===== config.mk =====
export PLATFORM = ihp-sg13g2
export DESIGN_NAME = pll_lock_sequencer
export DESIGN_NICKNAME = d
export VERILOG_FILES = /design/src/rtl/pll_lock_sequencer.sv
export SDC_FILE = /design/constraint.sdc
export NUM_CORES = 1
export LEC_CHECK = 0
export ABC_AREA = 1
export BUFFER_PORTS_ARGS = -buffer_cell sg13g2_buf_1
export CAP_MARGIN = 20
export CORE_UTILIZATION = 50
export DETAILED_ROUTE_END_ITERATION = 16
export PLACE_DENSITY = 0.68
export SLEW_MARGIN = 10
export SYNTH_ARGS = -nofsm -noshare
export SYNTH_HDL_FRONTEND = slang
export SYNTH_SLANG_ARGS = --single-unit

===== constraint.sdc =====
create_clock -name REFERENCECLK -period 1.7 [get_ports REFERENCECLK]
set_clock_uncertainty 0.05 [all_clocks]
set_input_delay 0.255 -clock REFERENCECLK [delete_from_list [all_inputs] [get_ports REFERENCECLK]]
set_output_delay 0.255 -clock REFERENCECLK [all_outputs]
set_load 0.05 [all_outputs]

===== src/rtl/pll_lock_sequencer.sv =====
// Bring-up sequencer for the reference-clocked PLL: holds RESETB, qualifies LOCK,
// releases the system reset after stable lock, retries failed attempts and falls back to bypass.
//
// state     | meaning
// ----------+---------------------------------------------------------------
// HOLD      | PLL_RESETB low for RESET_HOLD_CYCLES, counters cleared
// WAIT_LOCK | PLL running, waiting for synchronised lock, timeout counting
// STABLE    | lock seen, counting consecutive lock cycles, timeout counting
// RUN       | stable lock, system reset released
// FAULT     | retries exhausted, PLL held in reset and bypassed
module pll_lock_sequencer #(
    parameter int RESET_HOLD_CYCLES   = 12,
    parameter int LOCK_TIMEOUT_CYCLES = 1200,
    parameter int LOCK_STABLE_CYCLES  = 64,
    parameter int MAX_RETRIES         = 3,
    parameter int CNT_W               = 16,
    parameter int RETRY_W             = 2
) (
    input  logic               REFERENCECLK,
    input  logic               RESET,
    input  logic               PLL_LOCK,
    input  logic               RELOCK_REQ,
    output logic               PLL_RESETB,
    output logic               PLL_BYPASS,
    output logic               SYS_RESET,
    output logic               LOCKED,
    output logic               FAULT,
    output logic [RETRY_W-1:0] RETRY_COUNT
);

    typedef enum logic [2:0] {
        S_HOLD, S_WAIT_LOCK, S_STABLE, S_RUN, S_FAULT
    } state_t;

    localparam logic [CNT_W-1:0]   HOLD_TC   = CNT_W'(RESET_HOLD_CYCLES - 1);
    localparam logic [CNT_W-1:0]   TIMEOUT_TC = CNT_W'(LOCK_TIMEOUT_CYCLES - 1);
    localparam logic [CNT_W-1:0]   STABLE_TC = CNT_W'(LOCK_STABLE_CYCLES);
    localparam logic [RETRY_W-1:0] RETRY_MAX = RETRY_W'(MAX_RETRIES);

    state_t             state, state_nxt;
    logic               lock_meta, lock_s;
    logic [CNT_W-1:0]   hold_cnt, hold_nxt;
    logic [CNT_W-1:0]   to_cnt, to_nxt;
    logic [CNT_W-1:0]   stab_cnt, stab_nxt;
    logic [RETRY_W-1:0] retry, retry_nxt;
    logic               resetb_nxt, bypass_nxt, sys_reset_nxt, locked_nxt, fault_nxt;
    logic               timeout;

    function automatic logic [CNT_W-1:0] sat_inc(input logic [CNT_W-1:0] v);
        return (v == '1) ? v : v + CNT_W'(1);
    endfunction

    assign timeout     = (to_cnt == TIMEOUT_TC);
    assign RETRY_COUNT = retry;

    always_ff @(posedge REFERENCECLK or posedge RESET) begin
        if (RESET) begin
            lock_meta <= 1'b0;
            lock_s    <= 1'b0;
            state     <= S_HOLD;
            hold_cnt  <= '0;
            to_cnt    <= '0;
            stab_cnt  <= '0;
            retry     <= '0;
        end else begin
            lock_meta <= PLL_LOCK;
            lock_s    <= lock_meta;
            state     <= state_nxt;
            hold_cnt  <= hold_nxt;
            to_cnt    <= to_nxt;
            stab_cnt  <= stab_nxt;
            retry     <= retry_nxt;
        end
    end

    always_comb begin
        state_nxt = state;
        retry_nxt = retry;
        hold_nxt  = hold_cnt;
        to_nxt    = to_cnt;
        stab_nxt  = stab_cnt;
        case (state)
            S_HOLD: begin
                if (hold_cnt == HOLD_TC) state_nxt = S_WAIT_LOCK;
                else                     hold_nxt  = sat_inc(hold_cnt);
            end
            S_WAIT_LOCK: begin
                to_nxt = sat_inc(to_cnt);
                if (lock_s) begin
                    state_nxt = S_STABLE;
                end else if (timeout) begin
                    if (retry == RETRY_MAX) state_nxt = S_FAULT;
                    else begin
                        retry_nxt = retry + RETRY_W'(1);
                        state_nxt = S_HOLD;
                    end
                end
            end
            S_STABLE: begin
                to_nxt = sat_inc(to_cnt);
                // reaching RUN beats a coincident timeout; a lock drop does not
                if (lock_s && stab_cnt == STABLE_TC) begin
                    state_nxt = S_RUN;
                end else if (timeout) begin
                    if (retry == RETRY_MAX) state_nxt = S_FAULT;
                    else begin
                        retry_nxt = retry + RETRY_W'(1);
                        state_nxt = S_HOLD;
                    end
                end else if (!lock_s) begin
                    state_nxt = S_WAIT_LOCK;
                end else begin
                    stab_nxt = sat_inc(stab_cnt);
                end
            end
            S_RUN: begin
                if (!lock_s || RELOCK_REQ) begin
                    state_nxt = S_HOLD;
                    retry_nxt = '0;
                end
            end
            S_FAULT: begin
                if (RELOCK_REQ) begin
                    state_nxt = S_HOLD;
                    retry_nxt = '0;
                end
            end
            default: state_nxt = S_HOLD;
        endcase
        if (state_nxt != state) begin
            if (state_nxt == S_HOLD) begin
                hold_nxt = '0;
                to_nxt   = '0;
            end
            if (state_nxt != S_RUN) stab_nxt = '0;
            if (state_nxt == S_WAIT_LOCK && state == S_HOLD) to_nxt = '0;
        end
    end

    always_comb begin
        resetb_nxt    = (state_nxt == S_WAIT_LOCK) || (state_nxt == S_STABLE) ||
                        (state_nxt == S_RUN);
        bypass_nxt    = (state_nxt == S_FAULT);
        sys_reset_nxt = (state_nxt != S_RUN);
        locked_nxt    = (state_nxt == S_RUN);
        fault_nxt     = (state_nxt == S_FAULT);
    end

    always_ff @(posedge REFERENCECLK or posedge RESET) begin
        if (RESET) begin
            PLL_RESETB <= 1'b0;
            PLL_BYPASS <= 1'b0;
            SYS_RESET  <= 1'b1;
            LOCKED     <= 1'b0;
            FAULT      <= 1'b0;
        end else begin
            PLL_RESETB <= resetb_nxt;
            PLL_BYPASS <= bypass_nxt;
            SYS_RESET  <= sys_reset_nxt;
            LOCKED     <= locked_nxt;
            FAULT      <= fault_nxt;
        end
    end

endmodule


==> results of run 1 <==
-- cell families (layout without fill, tap and decap cells) --
| kind of cell | Yosys count | count (layout) | synth area share |
|---|---|---|---|
| compound gates | 62 | 62 | 0.101 |
| xor+xnor | 21 | 21 | 0.0528 |
| flops | 58 | 58 | 0.492 |
| simple gates | 184 | 184 | 0.276 |
| buf+inv | 78 | 152 | 0.0782 |
-- Yosys cell counts, drive strengths merged (5+ instances only) --
library cell	count	share of area
nor3	20	0.039
buf	5	0.0069
nor2b	9	0.015
inv	73	0.071
dfrbpq	58	0.49
o21ai	16	0.025
nor4	6	0.011
nand3	16	0.025
xnor2	21	0.053
nor2	52	0.067
nand2	57	0.077
nand2b	8	0.013
a21oi	40	0.064
nand4	11	0.021
-- area by class of cell --
type / instances / area [sq um] / share of cell area
Sequential cell: 58 / 2850 / 0.425
Timing Repair Buffer: 56 / 464 / 0.0692
Inverter: 73 / 412 / 0.0614
Multi-Input combinational cell: 267 / 2560 / 0.382
Clock inverter: 6 / 32.7 / 0.00487
Clock buffer: 17 / 392 / 0.0584
-- layer usage --
metal | GRT usage | vias up | share of wire
Metal2 | 0.184 | 1237 | 0.55
Metal3 | 0.100 | 72 | 0.40
Metal5 | 0 | - | 0.0016
Metal4 | 0 | 2 | 0.042
Metal1 | - | 1493 | -
-- through the flow --
step / hold slack [ns] / util / power, W / instance area [sq um]
floorplan: 0.134 / - / 0.00268 / 5780
global placement: 0.152 / 0.536 / 0.00295 / 6080
detailed placement: 0.148 / 0.538 / 0.00297 / 6090
CTS: 0.156 / 0.577 / 0.00409 / 6540
global route: 0.166 / 0.592 / 0.00435 / 6710
finish: 0.160 / 0.592 / 0.00414 / 6710
-- power by group --
| part | switching (W) | internal [W] |
|---|---|---|
| clock | 0.000393 | 0.000717 |
| sequential | 0.0000679 | 0.00204 |
| combinational | 0.000577 | 0.000347 |
-- layout by cell type, fill, tap and decap left out, drive strengths merged --
master | synthesis | routed
nand3b | 2 | 2
nor2 | 52 | 52
a21oi | 40 | 40
nand2 | 57 | 57
and2 | 2 | 2
nand3 | 16 | 16
inv | 73 | 79
nor2b | 9 | 9
nand4 | 11 | 11
dlygate4sd3 | 0 | 1
nor4 | 6 | 6
o21ai | 16 | 16
dfrbpq | 58 | 58
nor3 | 20 | 20
xnor2 | 21 | 21
a22oi | 4 | 4
and3 | 1 | 1
nand2b | 8 | 8
buf | 5 | 72
a21o | 2 | 2
-- critical path, stage by stage (launching register included) --
cell      delay, ns
dfrbpq_1       0.24
inv_4          0.05
nor3_2         0.09
buf_2          0.13
nand4_1        0.09
buf_2          0.11
nor3_2         0.14
nand3_1        0.11
buf_4          0.10
buf_1          0.10
o21ai_1        0.11
nand2b_1       0.07
a21oi_1        0.08
-- timing repair --
item,4_1_cts,5_1_grt
endpoints found under the setup margin,17,46
setup buffers,0,10
endpoints found under the hold margin,1,0
resized for setup,1,22
hold buffers,1,0
pin swaps,0,8
-- state kept, by name, summed over array words and instances (netlist names) --
| signal | cells |
|---|---|
| FAULT | 1 |
| stab_cnt | 16 |
| lock_s | 1 |
| lock_meta | 1 |
| SYS_RESET | 1 |
| RETRY_COUNT | 2 |
| state | 2 |
| PLL_RESETB | 1 |
| hold_cnt | 16 |
| to_cnt | 16 |
| LOCKED | 1 |
-- worst max-delay path by stage --
stage | end | slack [ns] | cells past startpoint
after global placement | hold_cnt[15] | -0.009 | 11
after global routing | hold_cnt[8] | -0.04 | 14
final | stab_cnt[9] | 0.11 | 12
after detailed placement | hold_cnt[15] | -0.03 | 11
after CTS | hold_cnt[13] | 0.0006 | 11
after floorplan | stab_cnt[14] | 0.01 | 9
==> metrics.csv, run 1 <==
metric,value,unit
cts-root-buf,buf_4,
globalplace.congestion,0.451,
dp_hpwl,7030,um
whs_path_depth,0,
die-area,20300,sq um
r2r-end,stab_cnt[9],
max_freq,630,MHz
holdPathEnd,lock_s,
worst_slew_pin_slew,0.232,ns
crit_path_start,state[1],
finalCritPeriodShare,0.934,
row_count,28,
setup_tns,0,ns
core-area,11300,sq um
routed_wirelength,9390,um
htree_levels,4,
grt_pass1_vias,2769,
maxSlewViolCount,0,
tritoncts,done,
grt_pass1_wl,15900,um
drv_fanout,1,
ys_types,27,
clk_latency,0.33,ns
metal2_length,5180,um
syn_inst,403,
arrival,1.73,ns
cts.clk_slew.worst_paths,0.03,ns
setup_viol,0,
die_x,142,um
drt-vias-per-instance,5.88,
post-route-min-period,1.59,ns
peakVddDrop,9790,uV
power_density,617,nW/um^2
drt_iter0_drc,146,
hold_viol,0,
fillerInstances,629,
nNetsFinal,477,
failed_checks,fanout limit,
reg2reg_from,state[1],
fin_ws,0.112,ns
cts_buffers,17,
route.detailed.drc,0,
seq_area_frac_synth,0.492,
cp_max_fo,4,
avgRoutedWirePerCell,19.7,um
required,1.84,ns
dr.pass1.iters,4,
ant_nets,0,
port_buffers,10,
worst_setup_path_end_kind,flop,
syn_nets,407,
critical_path_class,reg2reg,
synth.avg_cell_area,14.3,sq um
taps,0,
dp.cells,443,
ios,11,
hold_class,reg2reg,
initial_core_util,0.510,
slew_headroom,0.907,
yosysWarnings,1,
worst_setup_path_start_kind,flop,
vias,2804,
drive_above_1_share,0.149,
grt_max_degree,17,
cts.sinks,58,
syn_area,5780,sq um
clk_path_buf_depth,2,
grt_usage,0.0687,
ys_ff_latch,58,
reg2reg_slack,0.11,ns
metal4_length,395,um
worstHoldStart,lock_meta,
status,"finished, violations left",
drv_cap,0,
dp_slack,-0.0292,ns
synth_ff_type,dfrbpq_1,
gr-total-overflow,0,
antenna_found_initial,0,
power_leakage,320,nW
ff2ff_path_depth,12,
final_cell_count_no_fill,477,
route.metal3.wl,3800,um
diodes,0,
area_growth,16.1,%
die_h,142,um
No activity file was read; power rests on OpenSTA's default activity.
==> inputs of run 2 (changes only) <==
PLACE_DENSITY = 0.67   (was 0.68)
==> run 2 against run 1 <==
Net effect:
- the flow still finishes with violations (fanout limit)
- via count decreased by 0.39%
- sequential cell count unchanged
- register-to-register slack got worse by 0.05 ns
- first-iteration DRC count increased by 37%
- cell count increased by 0.84%
- total power increased by 1.6%
- worst hold slack got worse by 0.0017 ns
- die area unchanged
- global-route usage increased by 0.065 points
- critical path depth decreased by 2
- clock-buffer cell count unchanged
- critical path type unchanged
==> metrics.csv, run 2 (synthesis gave the netlist of run 1 again) <==
metric,value,unit
holdWs,0.159,ns
clk_latency,0.34,ns
cts-root-buf,buf_4,
maxSlewViolCount,0,
antenna_found_initial,0,
top_usage_layer,Metal2,
slew_headroom,0.904,
required,1.86,ns
dr.pass1.iters,4,
clk_path_buf_depth,2,
use_metal3,0.112,
die-area,20300,sq um
final_common_cell,inv_1,
dp_hpwl,6930,um
cts.clk_slew.worst_paths,0.03,ns
row_count,28,
drv_cap,0,
grt_pass1_wl,16000,um
diodes,0,
worst_setup_path_start_kind,flop,
taps,0,
avgRoutedWirePerCell,19.9,um
failed_checks,fanout limit,
grt_max_degree,17,
place_area,6080,sq um
grt_usage,0.0694,
gr-total-overflow,0,
whs_path_depth,0,
ff2ff_path_depth,10,
route.detailed.drc,0,
grtUsagemetal4,0,
post-route-min-period,1.64,ns
reg2reg_slack,0.06,ns
hold_viol,0,
cts_buffers,17,
nNetsFinal,481,
reg_top3,"hold_cnt x16, stab_cnt x16, to_cnt x16",
ant_nets,0,
setup_viol,0,
power_leakage,313,nW
dp.cells,443,
r2r-end,stab_cnt[10],
drt_iter0_drc,200,
vias,2793,
worstHoldStart,lock_meta,
tritoncts,done,
post-route-cell-area,6750,sq um
metal2_usage,0.172,
reg2reg_from,stab_cnt[0],
grt_pass1_vias,2890,
worst_slew_pin_slew,0.241,ns
arrival,1.80,ns
die_h,142,um
critical_path_class,reg2reg,
globalplace.congestion,0.456,
drive_above_1_share,0.160,
core-area,11300,sq um
worst_setup_path_end_kind,flop,
holdPathEnd,lock_s,
hold_class,reg2reg,
max_freq,610,MHz
status,"finished, violations left",
port_buffers,10,
cp_max_fo,5,
drv_fanout,1,
die_x,142,um
initial_core_util,0.510,
final_util,0.596,
finalCritPeriodShare,0.964,
power_density,624,nW/um^2
drt-vias-per-instance,5.81,
htree_levels,4,
ios,11,
layout_common_cells,"74 x inv_1, 48 x dfrbpq_1, 47 x buf_1, 46 x nand2_1, 43 x nor2_1",
routed_wirelength,9560,um
area_growth,16.9,%
final_cell_count_no_fill,481,
peakVddDrop,9270,uV
cts.sinks,58,
run 2: cell count changes in the layout (fill, tap and decap cells not counted), sizes merged:
cell | before | now
buf | 72 | 76
run 2: metal layers:
layer,up-vias,routed length [um]
Metal5,-,0
Metal4,0,145
Metal3,43,4070
Metal2,1258,5340
Metal1,1492,-
run 2: what timing repair did:
| item | in CTS | in global routing |
|---|---|---|
| setup buffers | 0 | 14 |
| hold buffers | 1 | 0 |
| gates resized for setup | 2 | 30 |
| pin swaps | 0 | 11 |
| hold endpoints to repair | 1 | 0 |
| endpoints found under the setup margin | 13 | 42 |
run 2: worst max-delay path: stages (launching register included):
cell and delay, ns:
dfrbpq_1 0.23, inv_1 0.09, nor3_2 0.16, nand4_1 0.13
buf_2 0.12, nor3_2 0.12, nand3_1 0.20, nor2_2 0.14
buf_2 0.11, xnor2_1 0.09, a21oi_1 0.07
run 2: report_power, final:
part / switching (W) / internal, W / total [W]
clock network: 0.000406 / 0.000719 / 0.00113
registers: 0.0000744 / 0.00204 / 0.00211
logic: 0.000604 / 0.000366 / 0.000970
run 2: final cells by class:
cell class                 count  area (sq um)
clock buffer                  17           392
clock inverter                 6          32.7
fill                         642          4580
inverter                      73           414
multi-input combinational    267          2560
sequential                    58          2860
timing repair buffer          60           497
run 2: how the worst max path moves through the flow:
stage / from / to / slack (ns)
2_1_floorplan: FAULT / stab_cnt[14] / 0.01
3_3_place_gp: stab_cnt[9] / hold_cnt[9] / -0.02
3_5_place_dp: stab_cnt[9] / hold_cnt[4] / -0.03
4_1_cts: state[1] / hold_cnt[11] / 0.05
5_1_grt: stab_cnt[0] / stab_cnt[11] / -0.09
6_report: stab_cnt[0] / stab_cnt[10] / 0.06
run 2: metrics by stage:
step,TNS [ns],worst slack [ns],total power [W]
after floorplan,0,0.0145,0.00268
after global placement,-0.154,-0.0238,0.00292
after detailed placement,-0.159,-0.0340,0.00296
after CTS,0,0.0452,0.00409
after global routing,-0.466,-0.0865,0.00442
final,0,0.0617,0.00421
==> inputs of run 3 (changes only) <==
CORE_ASPECT_RATIO = 1.2   (was not set)
CTS_BUF_LIST = sg13g2_buf_4   (was not set)
==> run 3 against run 2 <==
Net effect:
- cell area decreased by 3.6%
- register-to-register slack improved by 0.04 ns
- combinational power decreased by 14%
- sequential cell count unchanged
- largest cell class unchanged
- sequential power about the same
- critical path depth decreased by 1
- via count increased by 0.18%
- the flow still finishes with violations (fanout limit)
- first-iteration DRC count increased by 4.5%
- non-clock buffer count decreased by 7
- utilization decreased by 0.69 points
- critical path type unchanged
- critical endpoint is now stab_cnt[14]
- clock power decreased by 37%
==> metrics.csv, run 3 (synthesis gave the netlist of run 1 again) <==
metric,value,unit
drt_iter0_drc,209,
core-area,11000,sq um
grt_usage,0.0680,
worst_setup_path_end_kind,flop,
slowest_stage,dfrbpq_1,
die_x,133,um
cts-root-buf,buf_4,
ff2ff_path_depth,9,
holdWs,0.159,ns
finalPower,0.00365,W
layout_common_cells,"73 x inv_1, 56 x dfrbpq_1, 47 x nand2_1, 47 x buf_1, 43 x nor2_1",
post-route-cell-area,6510,sq um
globalplace.congestion,0.466,
status,"finished, violations left",
initial_core_util,0.523,
taps,0,
htree_levels,4,
drv_cap,0,
vias,2798,
avgRoutedWirePerCell,20.0,um
reg_top3,"hold_cnt x16, stab_cnt x16, to_cnt x16",
routed_wirelength,9490,um
dp_hpwl,7150,um
route.detailed.drc,0,
antenna_found_initial,0,
grt_pass1_wl,15700,um
drv_fanout,1,
drt-vias-per-instance,5.90,
grt_pass1_vias,2724,
r2r-end,stab_cnt[14],
worstHoldStart,lock_meta,
reg2reg_slack,0.11,ns
clk_path_buf_depth,2,
die-area,20300,sq um
power_leakage,310,nW
required,1.81,ns
tritoncts,done,
arrival,1.70,ns
post-route-min-period,1.59,ns
setup_tns,0,ns
ant_nets,0,
metal2_length,5360,um
diodes,0,
ios,11,
peakVddDrop,2600,uV
critical_path_class,reg2reg,
area_growth,12.7,%
holdPathEnd,lock_s,
reg2reg_from,stab_cnt[0],
clk_latency,0.28,ns
gr-total-overflow,0,
place_area,6080,sq um
crit_path_frequent_cell,nor3_2,
final_util,0.589,
cp_max_fo,5,
path_delay_family,simple AND/OR/NAND/NOR gates,
dr.pass1.iters,4,
grt_max_degree,17,
cp_cell_sequence,inv_1 -> nor3_2 -> nand4_1 -> nor3_2 -> nand3_1 -> nor3_2 -> nand3_1 -> nand2_2 -> a21oi_2,
max_freq,627,MHz
power_density,561,nW/um^2
finalCritPeriodShare,0.938,
row_count,30,
cts_buffers,17,
die_h,153,um
hold_class,reg2reg,
cts.clk_slew.worst_paths,0.04,ns
max_stage_delay,0.23,ns
setup_viol,0,
port_buffers,10,
nNetsFinal,474,
worst-path-buf-inv,1,
whs_path_depth,0,
failed_checks,fanout limit,
maxSlewViolCount,0,
metal4_length,437,um
drive_above_1_share,0.129,
slew_headroom,0.901,
worst_setup_path_start_kind,flop,
final_common_cell,inv_1,
cts.sinks,58,
route.metal3.wl,3690,um
worst_slew_pin_slew,0.248,ns
hold_viol,0,
run 3: power breakdown:
group	switching [W]	internal [W]
Combinational	0.000549	0.000284
Sequential	0.0000685	0.00204
Clock	0.000340	0.000373
Total	0.000957	0.00269
run 3: worst max path at each step:
stage | endpoint | from | slack, ns | depth (start not counted)
floorplan | stab_cnt[14] | FAULT | 0.01 | 9
global placement | hold_cnt[11] | state[1] | 0.06 | 14
detailed placement | hold_cnt[11] | state[0] | 0.03 | 14
CTS | hold_cnt[11] | state[1] | 0.03 | 14
global route | stab_cnt[14] | to_cnt[4] | -0.002 | 12
finish | stab_cnt[14] | stab_cnt[0] | 0.11 | 9
run 3: metrics by stage:
| step | worst slack (ns) | std cells |
|---|---|---|
| after detailed placement | 0.0315 | 443 |
| final | 0.106 | 474 |
| after global routing | -0.00213 | 474 |
| after CTS | 0.0269 | 467 |
| after floorplan | 0.0145 | 403 |
| after global placement | 0.0561 | 443 |
run 3: cell type report:
cell class	count	area (sq um)
multi-input combinational	267	2550
sequential	58	2840
clock inverter	6	32.7
clock buffer	17	247
fill	608	4540
inverter	73	415
timing repair buffer	53	423
run 3: timing repair:
action / in CTS / in global routing
setup buffers: 0 / 7
setup endpoints to repair: 0 / 42
hold endpoints to repair: 1 / 0
hold buffers: 1 / 0
resized for setup: 0 / 20
run 3: routing by layer:
layer / up-vias / GRT usage / share of wire
Metal3: 78 / 0.0980 / 0.39
Metal1: 1481 / - / -
Metal5: - / 0 / 0.00032
Metal4: 2 / 0.00204 / 0.046
Metal2: 1237 / 0.182 / 0.56
